===== config.mk =====
export PLATFORM = ihp-sg13g2
export DESIGN_NAME = sobel_edge_core
export DESIGN_NICKNAME = d
export VERILOG_FILES = /design/src/rtl/sobel_edge_core.sv
export SDC_FILE = /design/constraint.sdc
export NUM_CORES = 1
export LEC_CHECK = 0
export BUFFER_PORTS_ARGS = -buffer_cell sg13g2_buf_2
export CORE_MARGIN = 20
export CORE_UTILIZATION = 53
export DETAILED_ROUTE_END_ITERATION = 8
export PLACE_DENSITY = 0.78
export SLEW_MARGIN = 15
export SYNTH_ARGS = -nofsm -noshare
export SYNTH_HDL_FRONTEND = slang
export SYNTH_SLANG_ARGS = --single-unit

===== constraint.sdc =====
create_clock -name clk -period 4.1 [get_ports clk]
set_input_delay 0.82 -clock clk [delete_from_list [all_inputs] [get_ports clk]]
set_output_delay 0.82 -clock clk [all_outputs]
set_load 0.01 [all_outputs]

===== src/rtl/sobel_edge_core.sv =====
// 3x3 Sobel edge detector over streamed pixel columns, with frame/line tracking and border suppression.
// Latency: 3 cycles from the accepting edge to valid_out. Backpressure: none; the pipeline is free-running.
module sobel_edge_core #(
   parameter int DATA_WIDTH = 8,
   parameter int PIC_WIDTH  = 250,
   parameter int PIC_HEIGHT = 250
) (
   input  logic                  clk,
   input  logic                  rst,
   input  logic                  sof_in,
   input  logic                  valid_in,
   input  logic [DATA_WIDTH-1:0] din1,
   input  logic [DATA_WIDTH-1:0] din2,
   input  logic [DATA_WIDTH-1:0] din3,
   input  logic [1:0]            mode,
   input  logic [DATA_WIDTH-1:0] thresh,
   output logic [DATA_WIDTH-1:0] dout,
   output logic                  valid_out,
   output logic                  eol_out,
   output logic                  eof_out
);
   localparam int W  = DATA_WIDTH;
   localparam int W2 = W + 2;
   localparam int CW = (PIC_WIDTH  > 1) ? $clog2(PIC_WIDTH)  : 1;
   localparam int RW = (PIC_HEIGHT > 1) ? $clog2(PIC_HEIGHT) : 1;
   localparam logic [CW-1:0] COL_LAST = CW'(PIC_WIDTH - 1);
   localparam logic [RW-1:0] ROW_LAST = RW'(PIC_HEIGHT - 1);
   localparam logic [W+3:0]  SAT      = {4'b0, {W{1'b1}}};

   logic [CW-1:0]        r_col;
   logic [RW-1:0]        r_row;
   logic [1:0]           r_mode_sh;
   logic [W-1:0]         r_thr_sh;
   logic [2:0][W-1:0]    r_t, r_m, r_b;
   logic                 r_v1, r_bdr1, r_eol1, r_eof1;
   logic [1:0]           r_mode1;
   logic [W-1:0]         r_thr1;
   logic signed [W+2:0]  r_gx, r_gy;
   logic [W-1:0]         r_c2, r_thr2;
   logic                 r_v2, r_bdr2, r_eol2, r_eof2;
   logic [1:0]           r_mode2;
   logic [W+3:0]         r_l1, r_alt;
   logic [W-1:0]         r_c3, r_thr3;
   logic                 r_v3, r_bdr3, r_eol3, r_eof3;
   logic [1:0]           r_mode3;

   logic [CW-1:0]        w_col;
   logic [RW-1:0]        w_row;
   logic                 w_first, w_eol, w_eof, w_border;
   logic [1:0]           w_mode_eff;
   logic [W-1:0]         w_thr_eff;
   logic [W+1:0]         w_gx_p, w_gx_n, w_gy_p, w_gy_n;
   logic signed [W+2:0]  w_gx, w_gy;
   logic [W+1:0]         w_ax, w_ay, w_mx, w_mn;
   logic [W-1:0]         w_dout;

   // sof_in only matters on an accepted pixel; it restarts the position at the frame origin
   assign w_col      = sof_in ? '0 : r_col;
   assign w_row      = sof_in ? '0 : r_row;
   assign w_first    = (w_col == '0) && (w_row == '0);
   assign w_eol      = (w_col == COL_LAST);
   assign w_eof      = w_eol && (w_row == ROW_LAST);
   assign w_border   = (int'(w_col) < 2) || (int'(w_row) < 2);
   assign w_mode_eff = w_first ? mode   : r_mode_sh;
   assign w_thr_eff  = w_first ? thresh : r_thr_sh;

   always_ff @(posedge clk or posedge rst) begin
      if (rst) begin
         r_col     <= '0;
         r_row     <= '0;
         r_mode_sh <= '0;
         r_thr_sh  <= '0;
      end else if (valid_in) begin
         if (w_eol) begin
            r_col <= '0;
            r_row <= (w_row == ROW_LAST) ? '0 : w_row + 1'b1;
         end else begin
            r_col <= w_col + 1'b1;
            r_row <= w_row;
         end
         if (w_first) begin
            r_mode_sh <= mode;
            r_thr_sh  <= thresh;
         end
      end
   end

   // Index 0 is the newest column c, index 2 the oldest column c-2
   assign w_gx_p = {2'b0, r_t[0]} + {1'b0, r_m[0], 1'b0} + {2'b0, r_b[0]};
   assign w_gx_n = {2'b0, r_t[2]} + {1'b0, r_m[2], 1'b0} + {2'b0, r_b[2]};
   assign w_gy_p = {2'b0, r_t[0]} + {1'b0, r_t[1], 1'b0} + {2'b0, r_t[2]};
   assign w_gy_n = {2'b0, r_b[0]} + {1'b0, r_b[1], 1'b0} + {2'b0, r_b[2]};
   assign w_gx   = $signed({1'b0, w_gx_p}) - $signed({1'b0, w_gx_n});
   assign w_gy   = $signed({1'b0, w_gy_p}) - $signed({1'b0, w_gy_n});

   assign w_ax = r_gx[W+2] ? W2'(-r_gx) : W2'(r_gx);
   assign w_ay = r_gy[W+2] ? W2'(-r_gy) : W2'(r_gy);
   assign w_mx = (w_ax > w_ay) ? w_ax : w_ay;
   assign w_mn = (w_ax > w_ay) ? w_ay : w_ax;

   always_ff @(posedge clk or posedge rst) begin
      if (rst) begin
         r_t <= '0; r_m <= '0; r_b <= '0;
         r_v1 <= 1'b0; r_bdr1 <= 1'b0; r_eol1 <= 1'b0; r_eof1 <= 1'b0;
         r_mode1 <= '0; r_thr1 <= '0;
         r_gx <= '0; r_gy <= '0; r_c2 <= '0; r_thr2 <= '0; r_mode2 <= '0;
         r_v2 <= 1'b0; r_bdr2 <= 1'b0; r_eol2 <= 1'b0; r_eof2 <= 1'b0;
         r_l1 <= '0; r_alt <= '0; r_c3 <= '0; r_thr3 <= '0; r_mode3 <= '0;
         r_v3 <= 1'b0; r_bdr3 <= 1'b0; r_eol3 <= 1'b0; r_eof3 <= 1'b0;
      end else begin
         r_v1 <= valid_in;
         if (valid_in) begin
            r_t     <= {r_t[1:0], din1};
            r_m     <= {r_m[1:0], din2};
            r_b     <= {r_b[1:0], din3};
            r_bdr1  <= w_border;
            r_eol1  <= w_eol;
            r_eof1  <= w_eof;
            r_mode1 <= w_mode_eff;
            r_thr1  <= w_thr_eff;
         end
         r_v2    <= r_v1;
         r_gx    <= w_gx;
         r_gy    <= w_gy;
         r_c2    <= r_m[1];
         r_bdr2  <= r_bdr1;
         r_eol2  <= r_eol1;
         r_eof2  <= r_eof1;
         r_mode2 <= r_mode1;
         r_thr2  <= r_thr1;
         r_v3    <= r_v2;
         r_l1    <= {2'b0, w_ax} + {2'b0, w_ay};
         r_alt   <= {2'b0, w_mx} + {2'b0, (w_mn >> 1)};
         r_c3    <= r_c2;
         r_bdr3  <= r_bdr2;
         r_eol3  <= r_eol2;
         r_eof3  <= r_eof2;
         r_mode3 <= r_mode2;
         r_thr3  <= r_thr2;
      end
   end

   always_comb begin
      w_dout = '0;
      case (r_mode3)
         2'd0:    w_dout = (r_l1  > SAT) ? '1 : r_l1[W-1:0];
         2'd1:    w_dout = (r_alt > SAT) ? '1 : r_alt[W-1:0];
         2'd2:    w_dout = (r_l1 >= {4'b0, r_thr3}) ? '1 : '0;
         default: w_dout = r_c3;
      endcase
      if (r_bdr3) w_dout = '0;
   end

   always_ff @(posedge clk or posedge rst) begin
      if (rst) begin
         dout      <= '0;
         valid_out <= 1'b0;
         eol_out   <= 1'b0;
         eof_out   <= 1'b0;
      end else begin
         valid_out <= r_v3;
         eol_out   <= r_v3 & r_eol3;
         eof_out   <= r_v3 & r_eof3;
         if (r_v3) dout <= w_dout;
      end
   end
endmodule


Word level (Yosys, flattened, before mapping)
Index checks and enable logic that the tools add are counted.
Widths: inputs -> output; s select.
{"block": "totals", "reg_bits": 201, "mem_count": 0, "ram_bits": 0, "out_inout_bits": 11, "latch_bits": 0, "romBits": 0, "wordCells": 90, "in_bits": 38}
{"block": "classes", "n_addsub": 16, "magnitude_cmp": 6, "n_eq_ne": 4, "bitwise": 2, "mul": 0, "n_reduce_logical": 7, "n_mux": 16, "n_div": 0, "n_shift": 0}
{"operator": "$mux 8", "n": 10}
{"operator": "$add 10x8->10", "n": 4}
{"operator": "$add 8x9->10", "n": 4}
{"operator": "$mux 10", "n": 4}
{"operator": "$pmux 8 s3", "n": 1}
{"operator": "$gt 11x8->1 const B", "n": 2}
{"operator": "$sub 10x10->11", "n": 2}
{"operator": "$neg 10->10", "n": 2}
{"operator": "$add 8x1->8 const B", "n": 2}
{"operator": "$eq 8x8->1 const B", "n": 2}
{"operator": "$logic_not 8->1", "n": 2}
{"operator": "$lt 8x2->1 const B", "n": 2}
{"operator": "$add 10x10->11", "n": 1}
{"operator": "$add 10x9->11", "n": 1}
{"operator": "$ge 11x8->1", "n": 1}
{"operator": "$gt 10x10->1", "n": 1}
{"operator": "$and 1x1->1", "n": 2}
{"operator": "$eq 2x1->1 const B", "n": 1}
{"operator": "$eq 2x2->1 const B", "n": 1}
{"operator": "$logic_and 1x1->1", "n": 2}
{"operator": "$logic_not 2->1", "n": 1}
{"operator": "$mux 2", "n": 1}
{"operator": "$reduce_and 2->1", "n": 1}
{"operator": "$logic_or 1x1->1", "n": 1}

Depth between registers and ports, before layout
Gate-level depths: netlist of the first run.
{"block": "logic_depth", "word_depth": 5, "depth_mapped": 25, "mapped_depth_nobuf": 17}

Least setup slack after synthesis of the first run
OpenSTA, ideal clock, no wires.
{"block": "synth_timing", "kind": "reg-to-reg", "from": "register r_gy[2]", "to": "register r_alt[9]", "arrival_ns": 2.882, "slack_ns": 1.080, "required_time_ns": 3.962, "period_less_slack_ns": 3.020, "path_stages_with_launch": 25, "setup_time_ns": 0.138, "path_buffers": 7, "path_cell_list": "dfrbpq_1 -> buf_8 -> or4_1 -> buf_4 -> o21ai_1 -> xnor2_1 -> xnor2_1 -> and4_1 -> a21o_1 -> a221oi_1 -> buf_4 -> or2_1 -> buf_4 -> buf_8 -> a221oi_1 -> nor3_1 -> or4_1 -> buf_4 -> or2_1 -> a221oi_1 -> a21oi_1 -> a221oi_1 -> buf_2 -> o21ai_1 -> a221oi_1"}
{"block": "synth_via", "elab_chain_len": 5, "word_cells_on_any_way": 6, "classes_between": "2 x add/sub; 1 x order compare; 3 x mux"}
{"element": "start, declared", "line_no": "38", "text": "logic signed [W+2:0] r_gx, r_gy;"}
{"element": "start signal, assigned", "line_no": "124", "text": "r_gy <= w_gy;"}
{"element": "$neg 10->10", "line_no": "97", "text": "assign w_ay = r_gy[W+2] ? W2'(-r_gy) : W2'(r_gy);"}
{"element": "$mux 10 *", "line_no": "97"}
{"element": "$gt 10x10->1", "line_no": "98, 99"}
{"element": "$mux 10, on equally long branches", "line_no": "98, 99"}
{"element": "$add 10x9->11 *", "line_no": "133", "text": "r_alt <= {2'b0, w_mx} + {2'b0, (w_mn >> 1)};"}
{"element": "end signal, assigned", "line_no": "133"}
{"element": "end, declared", "line_no": "42", "text": "logic [W+3:0] r_l1, r_alt;"}
Every way passes the cells marked *; elsewhere a longest branch is shown, timed or not.
A chain may end at the register's enable or synchronous reset.

Worst setup path in the final report of the first run
{"block": "layout_timing", "from": "register r_gx[1]", "to": "register r_alt[9]"}
{"block": "layout_via", "elab_chain_len": 5, "word_cells_on_any_way": 6, "classes_between": "2 x add/sub; 1 x order compare; 3 x mux"}
{"element": "start, declared", "line_no": "38"}
{"element": "start signal, assigned", "line_no": "123", "text": "r_gx <= w_gx;"}
{"element": "$neg 10->10", "line_no": "96", "text": "assign w_ax = r_gx[W+2] ? W2'(-r_gx) : W2'(r_gx);"}
{"element": "$mux 10 *", "line_no": "96"}
{"element": "$gt 10x10->1", "line_no": "98, 99"}
{"element": "$mux 10, on equally long branches", "line_no": "98, 99"}
{"element": "$add 10x9->11 *", "line_no": "133"}
Marks and branches as above.

==> results of run 1 <==
[flip-flops by register name (all words and copies together) (netlist names), 10 cells and up]
name   count
r_b       24
r_l1      10
r_gy      10
r_gx      11
r_t       24
r_m       24
r_alt     11
[layout make-up]
type | instances | area share [%]
timing repair buffer | 152 | 4.908
clock inverter | 7 | 0.1571
sequential | 199 | 40.20
clock buffer | 49 | 6.202
multi-input combinational | 1076 | 47.27
inverter | 56 | 1.264
[stage by stage]
| stage | cell area [sq um] | cells |
|---|---|---|
| finish | 24250 | 1539 |
| global route | 24250 | 1539 |
| CTS | 24240 | 1537 |
| detailed placement | 22690 | 1481 |
| global placement | 22690 | 1481 |
| floorplan | 22400 | 1438 |
[worst min-delay path by stage]
stage	cells after the start	end	slack, ns
after floorplan	0	r_bdr3$_DFF_PP0_	0.18
after global placement	0	r_mode3[0]$_DFF_PP0_	0.18
after detailed placement	0	r_v2$_DFF_PP0_	0.18
after CTS	0	r_thr3[0]$_DFF_PP0_	0.18
after global routing	0	r_v3$_DFF_PP0_	0.19
final	0	r_v3$_DFF_PP0_	0.19
[layer usage]
layer / share of wire, % / up-vias
Metal1: - / 5234
Metal2: 54 / 4504
Metal3: 42 / 273
Metal4: 3.9 / 0
Metal5: 0 / -
[layout by cell type, fill, tap and decap left out]
| cell | n |
|---|---|
| a21o_1 | 20 |
| a21oi_1 | 104 |
| a21oi_2 | 1 |
| a221oi_1 | 38 |
| a22oi_1 | 26 |
| and2_1 | 29 |
| and3_1 | 4 |
| and4_1 | 2 |
| buf_1 | 104 |
| buf_16 | 16 |
| buf_2 | 48 |
| buf_8 | 33 |
| dfrbpq_1 | 199 |
| inv_1 | 62 |
| inv_2 | 1 |
| mux2_1 | 73 |
| nand2_1 | 119 |
| nand2_2 | 1 |
| nand2b_1 | 35 |
| nand3_1 | 19 |
| nand3b_1 | 2 |
| nand4_1 | 2 |
| nor2_1 | 140 |
| nor2b_1 | 12 |
| nor3_1 | 41 |
| nor4_1 | 8 |
| o21ai_1 | 177 |
| or2_1 | 15 |
| or3_1 | 4 |
| or4_1 | 5 |
| xnor2_1 | 157 |
| xor2_1 | 42 |
[critical path: stages (launching register included)]
cell and delay [ns]:
dfrbpq_1 0.24, or4_1 0.32, o21ai_1 0.17, xnor2_1 0.28, xnor2_1 0.20, nor3_1 0.12, o21ai_1 0.07, a221oi_1 0.35
o21ai_1 0.21, a221oi_1 0.21, nor4_1 0.10, or4_1 0.30, or2_1 0.14, a221oi_1 0.23, a21oi_1 0.08, a221oi_1 0.30
o21ai_1 0.15, a221oi_1 0.17
[cells by family after synthesis]
logic type	after synthesis	share of synthesized area (%)
AO/OA/AOI/OAI	366	16.31
flip-flops	199	43.53
XOR/XNOR	199	12.90
buffers and inverters	163	5.283
multiplexers	73	5.915
AND/OR/NAND/NOR	438	16.07
[cell usage after synthesis, types with 6 or more instances]
cell type  count
a22oi_1       26
xnor2_1      157
dfrbpq_1     199
nand2b_1      35
nor2_1       140
a21o_1        20
buf_1         93
nand2_1      119
nor4_1         8
nand3_1       19
and2_1        29
a221oi_1      38
o21ai_1      177
or2_1         15
nor3_1        41
mux2_1        73
a21oi_1      104
nor2b_1       12
buf_4          6
inv_1         56
xor2_1        42
[what timing repair did]
action | in CTS | in global routing
resized for setup | 0 | 0
endpoints found under the setup margin | 0 | 2
setup buffers | 0 | 2
==> impl_metrics.env, run 1 <==
export IMPL_grt_max_degree=17
export IMPL_grt_metal3_usage_pct=11.98
export IMPL_ant_nets=0
export IMPL_start_util_pct=54.54
export IMPL_worst_r2r_cell_count=17
export IMPL_grt_pass1_wl_um=59420
export IMPL_cp_startpoint="r_gx[1]$_DFF_PP0_"
export IMPL_metal2_length_um=20160
export IMPL_timing_final_crit_share_pct=92.13
export IMPL_ys_seq_area_share_pct=43.53
export IMPL_rsz0062_at_grt="no"
export IMPL_die_h_um=245.6
export IMPL_cp_max_fo=8
export IMPL_dr_pass1_iters=4
export IMPL_grt_util_all_layers_pct=7.996
export IMPL_wl_per_cell_um=24.04
export IMPL_ys_flop_type="dfrbpq_1"
export IMPL_fin_skew_ns=0.01081
export IMPL_port_buffers=48
export IMPL_area_delta_synth_final_pct=8.288
export IMPL_wl_metal3_um=15390
export IMPL_cts_tree="done"
export IMPL_dp_hpwl_um=28090
export IMPL_netlist_instances=1438
export IMPL_synth_distinct_cells=31
export IMPL_final_core_util_pct=59.06
export IMPL_drc=0
export IMPL_slew_violations=0
export IMPL_worst_pin_slew_ns=0.4259
export IMPL_grt_pass1_vias=9703
export IMPL_clock_path_buffers=3
export IMPL_fmax_mhz=264.7
export IMPL_wl_um=36990
export IMPL_drv_cap=0
export IMPL_endpoint_kind="register"
export IMPL_multiInputGateArea_sq_um=11460
export IMPL_cts_htree_levels=5
export IMPL_hold_class="reg2reg"
export IMPL_path_class="reg2reg"
export IMPL_place_gp_congestion=0.5020
export IMPL_cp_required_ns=4.33
export IMPL_ys_warn_count=1
export IMPL_grt_overflow=0
export IMPL_use_metal4_pct=0.07192
export IMPL_grt_busiest_layer="Metal2"
export IMPL_holdWs_ns=0.1913
export IMPL_relSlewSlack_pct=83.01
export IMPL_antennaDiodeCount=0
export IMPL_violations="max-fanout violations"
export IMPL_ctsRootBufferMaster="buf_8"
export IMPL_setup_ws_ns=0.3227
export IMPL_cts_sinks=199
export IMPL_numCtsBuffers=49
export IMPL_drive_above_1_share_pct=6.498
export IMPL_r2r_end="r_alt[9]$_DFF_PP0_"
export IMPL_die_w_um=245.6
export IMPL_synth_seq_cells=199
export IMPL_synth_area_leaders="dfrbpq_1, xnor2_1, o21ai_1, mux2_1, nor2_1"
export IMPL_clk_latency_ns=0.38
export IMPL_dp_slack_ns=0.3438
export IMPL_n_tap_cell=0
export IMPL_r2r_start="r_gx[1]$_DFF_PP0_"
export IMPL_route_metal4_wl_um=1446
export IMPL_core_area_sq_um=41060
export IMPL_synth_area_sq_um=22400
export IMPL_finalSetupTns_ns=0
export IMPL_cp_arrival_ns=4.01
export IMPL_fin_crit_ns=3.777
export IMPL_n_fill_cell=2091
export IMPL_nets=1572
export IMPL_yosys_area_top_type="dfrbpq_1"
export IMPL_drv_fanout=1
export IMPL_clk_pin_slew_ns=0.03
export IMPL_finalSetupViolations=0
export IMPL_ff2ff_setup_slack_ns=0.32
export IMPL_min_from="r_v2$_DFF_PP0_"
export IMPL_rows=53
export IMPL_synth_top_area_share_pct=43.53
export IMPL_die_area_sq_um=60300
export IMPL_vias_per_cell=6.505
export IMPL_vias=10010
export IMPL_boundaryPins=49
export IMPL_cp_start_kind="register"
export IMPL_grtUsagemetal2_pct=20.91
export IMPL_endpoint="r_alt[9]$_DFF_PP0_"
export IMPL_syn_nets=1476
export IMPL_cts_hold_buffers=0
export IMPL_register_area_sq_um=9749
export IMPL_grt_antenna_before_repair=0
export IMPL_drtIter0Drc=563
export IMPL_status="complete, but fails checks"
export IMPL_syn_area_per_cell_sq_um=15.57
export IMPL_finalHoldViolations=0
Power of run 1 is not shown: default switching activity piles up to over one toggle a cycle in this logic, so the estimate is an artifact.
==> run 2: changes to the inputs <==
--- a/config.mk
+++ b/config.mk
@@ -11,3 +11,3 @@
 export DETAILED_ROUTE_END_ITERATION = 8
-export PLACE_DENSITY = 0.78
+export PLACE_DENSITY = 0.75
 export SLEW_MARGIN = 15
==> constraint.sdc (replaced) <==
create_clock -name clk -period 3.9 [get_ports clk]
set_input_delay 0.39 -clock clk [delete_from_list [all_inputs] [get_ports clk]]
set_output_delay 0.39 -clock clk [all_outputs]
set_load 0.01 [all_outputs]
==> run 2 against run 1 <==
Compared with the run above:
- hold slack got worse by 0.015 ns
- register-to-register slack gained 0.11 ns
- count of clock-buffer cells in the layout did not move
- via count down 0.20%
- final cell count up 0.26%
- critical path depth rose by 3
- sequential share of layout area shrank 0.054 points
- utilization increased by 0.079 points
- routed wire length fell by 0.62%
- setup slack better by 0.11 ns
- design area up 0.13%
- flip-flop and latch count is the same
- the flow still finishes with violations (max-fanout violations)
==> impl_metrics.env, run 2 (synthesis gave the netlist of run 1 again) <==
export IMPL_cp_cell_sequence="or4_1, o21ai_1, xnor2_1, xnor2_1, nor3_1, o21ai_1, a221oi_1, buf_2, o21ai_1, a221oi_1, nor4_1, or4_1, or2_1, a221oi_1, a21oi_1, a221oi_1, buf_2, buf_1, o21ai_1, or2_1"
export IMPL_wl_metal3_um=15510
export IMPL_cp_required_ns=4.16
export IMPL_endpoint_kind="register"
export IMPL_dp_hpwl_um=28350
export IMPL_cp_max_fo=8
export IMPL_drv_fanout=1
export IMPL_fin_skew_ns=0.01876
export IMPL_r2r_start="r_gx[1]$_DFF_PP0_"
export IMPL_slowest_stage="or4_1"
export IMPL_register_area_sq_um=9749
export IMPL_hold_depth=3
export IMPL_n_tap_cell=0
export IMPL_cp_arrival_ns=3.73
export IMPL_grt_util_all_layers_pct=7.994
export IMPL_place_gp_congestion=0.4909
export IMPL_drc=0
export IMPL_crit_buf_inv=3
export IMPL_post_cts_setup_buffers=0
export IMPL_cts_tree="done"
export IMPL_grt_pass1_vias=9718
export IMPL_die_area_sq_um=60300
export IMPL_layout_common_cells="dfrbpq_1, o21ai_1, xnor2_1"
export IMPL_drtIter0Drc=661
export IMPL_clk_pin_slew_ns=0.03
export IMPL_cp_top_family="compound AO/OA/AOI/OAI gates"
export IMPL_clk_latency_ns=0.38
export IMPL_violations="max-fanout violations"
export IMPL_cts_sinks=199
export IMPL_min_from="din1[2]"
export IMPL_ctsRootBufferMaster="buf_8"
export IMPL_path_class="reg2reg"
export IMPL_slew_violations=0
export IMPL_worst_pin_slew_ns=0.3695
export IMPL_ff2ff_setup_slack_ns=0.43
export IMPL_cts_resized=0
export IMPL_critical_path_max_stage_delay_ns=0.32
export IMPL_vias=9991
export IMPL_metal2_length_um=20000
export IMPL_fmax_mhz=288.2
export IMPL_wl_um=36770
export IMPL_cp_start_kind="register"
export IMPL_route_metal4_wl_um=1253
export IMPL_nets=1576
export IMPL_rows=53
export IMPL_cts_hold_buffers=0
export IMPL_final_common_cell="dfrbpq_1"
export IMPL_worst_r2r_cell_count=20
export IMPL_r2r_end="r_alt[10]$_DFF_PP0_"
export IMPL_grt_antenna_before_repair=0
export IMPL_core_area_sq_um=41060
export IMPL_area_delta_synth_final_pct=8.434
export IMPL_start_util_pct=54.54
export IMPL_grt_pass1_wl_um=59520
export IMPL_antennaDiodeCount=0
export IMPL_holdPathEnd="r_t[2]$_DFFE_PP0P_"
export IMPL_status="complete, but fails checks"
export IMPL_dr_pass1_iters=5
export IMPL_cts_htree_levels=5
export IMPL_port_buffers=48
export IMPL_n_fill_cell=2076
export IMPL_multiInputGateArea_sq_um=11460
export IMPL_hold_class="in2reg"
export IMPL_die_h_um=245.6
export IMPL_relSlewSlack_pct=85.26
export IMPL_timing_final_crit_share_pct=88.97
export IMPL_rsz0062_at_grt="no"
export IMPL_clock_path_buffers=3
export IMPL_finalSetupViolations=0
export IMPL_finalHoldViolations=0
export IMPL_fin_crit_ns=3.470
export IMPL_wl_per_cell_um=23.83
export IMPL_finalSetupTns_ns=0
export IMPL_drive_above_1_share_pct=6.610
export IMPL_boundaryPins=49
export IMPL_grt_max_degree=17
export IMPL_drv_cap=0
export IMPL_ant_nets=0
export IMPL_reg_top3="r_b: 24 flops, r_m: 24 flops, r_t: 24 flops"
export IMPL_die_w_um=245.6
export IMPL_vias_per_cell=6.475
export IMPL_numCtsBuffers=49
export IMPL_grt_overflow=0
run 2: changes by cell type in the layout (fill, tap and decap cells not counted):
cell,change
buf_1,+2
buf_2,+2
run 2: final cells by class:
type / instances / area share, %
repair buffers: 156 / 5.036
inverters: 56 / 1.263
clock inverters: 7 / 0.1569
flip-flops and latches: 199 / 40.14
multi-input cells: 1076 / 47.21
clock buffers: 49 / 6.194
run 2: worst max-delay path by stage:
stage	to	start	cells after the start	slack, ns
6_report	r_alt[10]$_DFF_PP0_	r_gx[1]$_DFF_PP0_	20	0.43
5_1_grt	r_alt[9]$_DFF_PP0_	r_gx[1]$_DFF_PP0_	19	0.14
4_1_cts	r_alt[9]$_DFF_PP0_	r_gx[1]$_DFF_PP0_	17	0.12
3_5_place_dp	r_alt[9]$_DFF_PP0_	r_gx[1]$_DFF_PP0_	17	0.16
3_3_place_gp	r_alt[9]$_DFF_PP0_	r_gx[1]$_DFF_PP0_	17	0.43
2_1_floorplan	r_alt[9]$_DFF_PP0_	r_gy[2]$_DFF_PP0_	24	0.88
run 2: through the flow:
stage	setup slack, ns	cells	util [%]	cell area, sq um	hold WS (ns)
2_1_floorplan	0.8797	1438	-	22400	0.1836
3_3_place_gp	0.4347	1480	55.25	22690	0.1842
3_5_place_dp	0.1583	1480	55.25	22690	0.1842
4_1_cts	0.1236	1536	59.01	24230	0.1552
5_1_grt	0.1442	1543	59.14	24280	0.1385
6_report	0.4301	1543	59.14	24280	0.1761
run 2: worst reg2reg max path: stages (launching register included):
cell and delay (ns):
dfrbpq_1 0.25, or4_1 0.32, o21ai_1 0.19, xnor2_1 0.26
xnor2_1 0.18, nor3_1 0.14, o21ai_1 0.07, a221oi_1 0.14
buf_2 0.14, o21ai_1 0.13, a221oi_1 0.21, nor4_1 0.09
or4_1 0.30, or2_1 0.14, a221oi_1 0.22, a21oi_1 0.08
a221oi_1 0.10, buf_2 0.12, buf_1 0.08, o21ai_1 0.07
or2_1 0.10
run 2: per-layer routing:
metal / GRT usage (%) / vias up / part of all wire (%)
Metal1: - / 5249 / -
Metal2: 20.78 / 4472 / 54
Metal3: 12.04 / 268 / 42
Metal4: 0.1294 / 2 / 3.4
Metal5: 0 / - / 0.0082
Power of run 2 is left out for the same reason.
==> run 3: changes to the inputs <==
PLACE_DENSITY = 0.8   (was 0.75)
==> run 3 against run 2 <==
Compared with the run above:
- setup slack got worse by 0.14 ns
- clock skew about the same
- first-iteration DRC count up 4.4%
- maximum frequency decreased by 3.8%
- final cell count barely moved
- hold slack better by 0.00062 ns
- utilization about the same
- count of clock-buffer cells in the layout unchanged
- largest cell class unchanged
- non-clock buffer count fell by 1
- design area barely moved
- critical endpoint is now r_alt[9]$_DFF_PP0_
- flip-flop and latch count did not move
- the run still ends with max-fanout violations unresolved
- critical path depth shrank 2
==> impl_metrics.env, run 3 (synthesis gave the netlist of run 1 again) <==
export IMPL_start_util_pct=54.54
export IMPL_dr_pass1_iters=4
export IMPL_relSlewSlack_pct=84.57
export IMPL_antennaDiodeCount=0
export IMPL_drv_fanout=1
export IMPL_clk_pin_slew_ns=0.03
export IMPL_die_w_um=245.6
export IMPL_boundaryPins=49
export IMPL_violations="max-fanout violations"
export IMPL_vias=10200
export IMPL_clk_latency_ns=0.38
export IMPL_fin_skew_ns=0.01863
export IMPL_vias_per_cell=6.617
export IMPL_timing_final_crit_share_pct=92.48
export IMPL_slew_violations=0
export IMPL_drtIter0Drc=690
export IMPL_cp_max_fo=8
export IMPL_drc=0
export IMPL_status="complete, but fails checks"
export IMPL_ant_nets=0
export IMPL_place_gp_congestion=0.4930
export IMPL_grt_pass1_wl_um=61170
export IMPL_die_area_sq_um=60300
export IMPL_worst_pin_slew_ns=0.3870
export IMPL_cts_tree="done"
export IMPL_dp_hpwl_um=28650
export IMPL_finalSetupViolations=0
export IMPL_rsz0062_at_grt="no"
export IMPL_drv_cap=0
export IMPL_cts_sinks=199
export IMPL_core_area_sq_um=41060
export IMPL_cp_start_kind="register"
export IMPL_layout_common_cells="dfrbpq_1, o21ai_1, xnor2_1"
export IMPL_reg_top3="r_b: 24 flops, r_m: 24 flops, r_t: 24 flops"
export IMPL_path_class="reg2reg"
export IMPL_grt_util_all_layers_pct=8.234
export IMPL_rows=53
export IMPL_drive_above_1_share_pct=6.615
export IMPL_n_tap_cell=0
export IMPL_numCtsBuffers=49
export IMPL_wl_um=37820
export IMPL_ff2ff_setup_slack_ns=0.29
export IMPL_wl_per_cell_um=24.53
export IMPL_cts_resized=0
export IMPL_grt_pass1_vias=9620
export IMPL_endpoint_kind="register"
export IMPL_grt_overflow=0
export IMPL_cts_htree_levels=5
export IMPL_cp_required_ns=4.14
export IMPL_fmax_mhz=277.3
export IMPL_area_delta_synth_final_pct=8.402
export IMPL_cts_hold_buffers=0
export IMPL_port_buffers=48
export IMPL_hold_class="in2reg"
export IMPL_clock_path_buffers=3
export IMPL_nets=1575
export IMPL_finalSetupTns_ns=0
export IMPL_die_h_um=245.6
export IMPL_final_common_cell="dfrbpq_1"
export IMPL_grt_max_degree=17
export IMPL_grt_antenna_before_repair=0
export IMPL_cp_arrival_ns=3.85
export IMPL_fin_crit_ns=3.607
export IMPL_ctsRootBufferMaster="buf_8"
export IMPL_finalHoldViolations=0
run 3: cell types whose count changed in the layout (fill, tap and decap cells not counted), sizes merged:
cell and delta:
buf -1
run 3: timing repair:
item | CTS | global route
endpoints found under the setup margin | 0 | 3
setup buffers | 0 | 8
endpoints found under the hold margin | 0 | 0
run 3: area by class of cell:
type                       instances  area (sq um)
clock inverter                     7         38.10
timing repair buffer             155          1216
sequential                       199          9749
clock buffer                      49          1504
fill                            2088         16790
inverter                          56         306.6
multi-input combinational       1076         11460
run 3: routing by layer:
layer	track usage, %	wire, um	vias to the layer above	share of wire [%]
Metal1	-	-	5247	-
Metal5	0	0	-	0
Metal4	0.1582	1778	0	4.7
Metal3	11.57	15040	341	40
Metal2	22.45	21000	4615	56
run 3: final timing paths:
path,from,end,depth (start not counted)
setup / recovery,r_gx[1]$_DFF_PP0_,r_alt[9]$_DFF_PP0_,18
min in group asynchronous,rst,dout[1]$_DFFE_PP0P_,2
setup reg to reg,r_gx[1]$_DFF_PP0_,r_alt[9]$_DFF_PP0_,18
max in group asynchronous,rst,r_v3$_DFF_PP0_,6
hold / removal,din2[4],r_m[4]$_DFFE_PP0P_,3
hold reg to reg,r_thr2[2]$_DFF_PP0_,r_thr3[2]$_DFF_PP0_,0
run 3: metrics by stage:
step	instances	worst slack [ns]	instance area [sq um]	util, %	hold WS (ns)
6_report	1542	0.2932	24280	59.12	0.1767
3_5_place_dp	1478	0.1402	22670	55.22	0.1842
5_1_grt	1542	0.02537	24280	59.12	0.1368
3_3_place_gp	1478	0.3472	22670	55.22	0.1843
4_1_cts	1534	0.1339	24220	58.98	0.1598
2_1_floorplan	1438	0.8797	22400	-	0.1836
run 3: critical path: stages, from the launching register on:
cell	delay (ns)
dfrbpq_1	0.24
or4_1	0.32
o21ai_1	0.19
xnor2_1	0.24
xnor2_1	0.17
nor3_1	0.13
o21ai_1	0.07
a221oi_1	0.33
o21ai_1	0.20
a221oi_1	0.23
nor4_1	0.10
or4_1	0.30
or2_1	0.14
a221oi_1	0.25
a21oi_1	0.09
a221oi_1	0.10
buf_2	0.14
o21ai_1	0.08
a221oi_1	0.14
Power of run 3 is left out for the same reason.
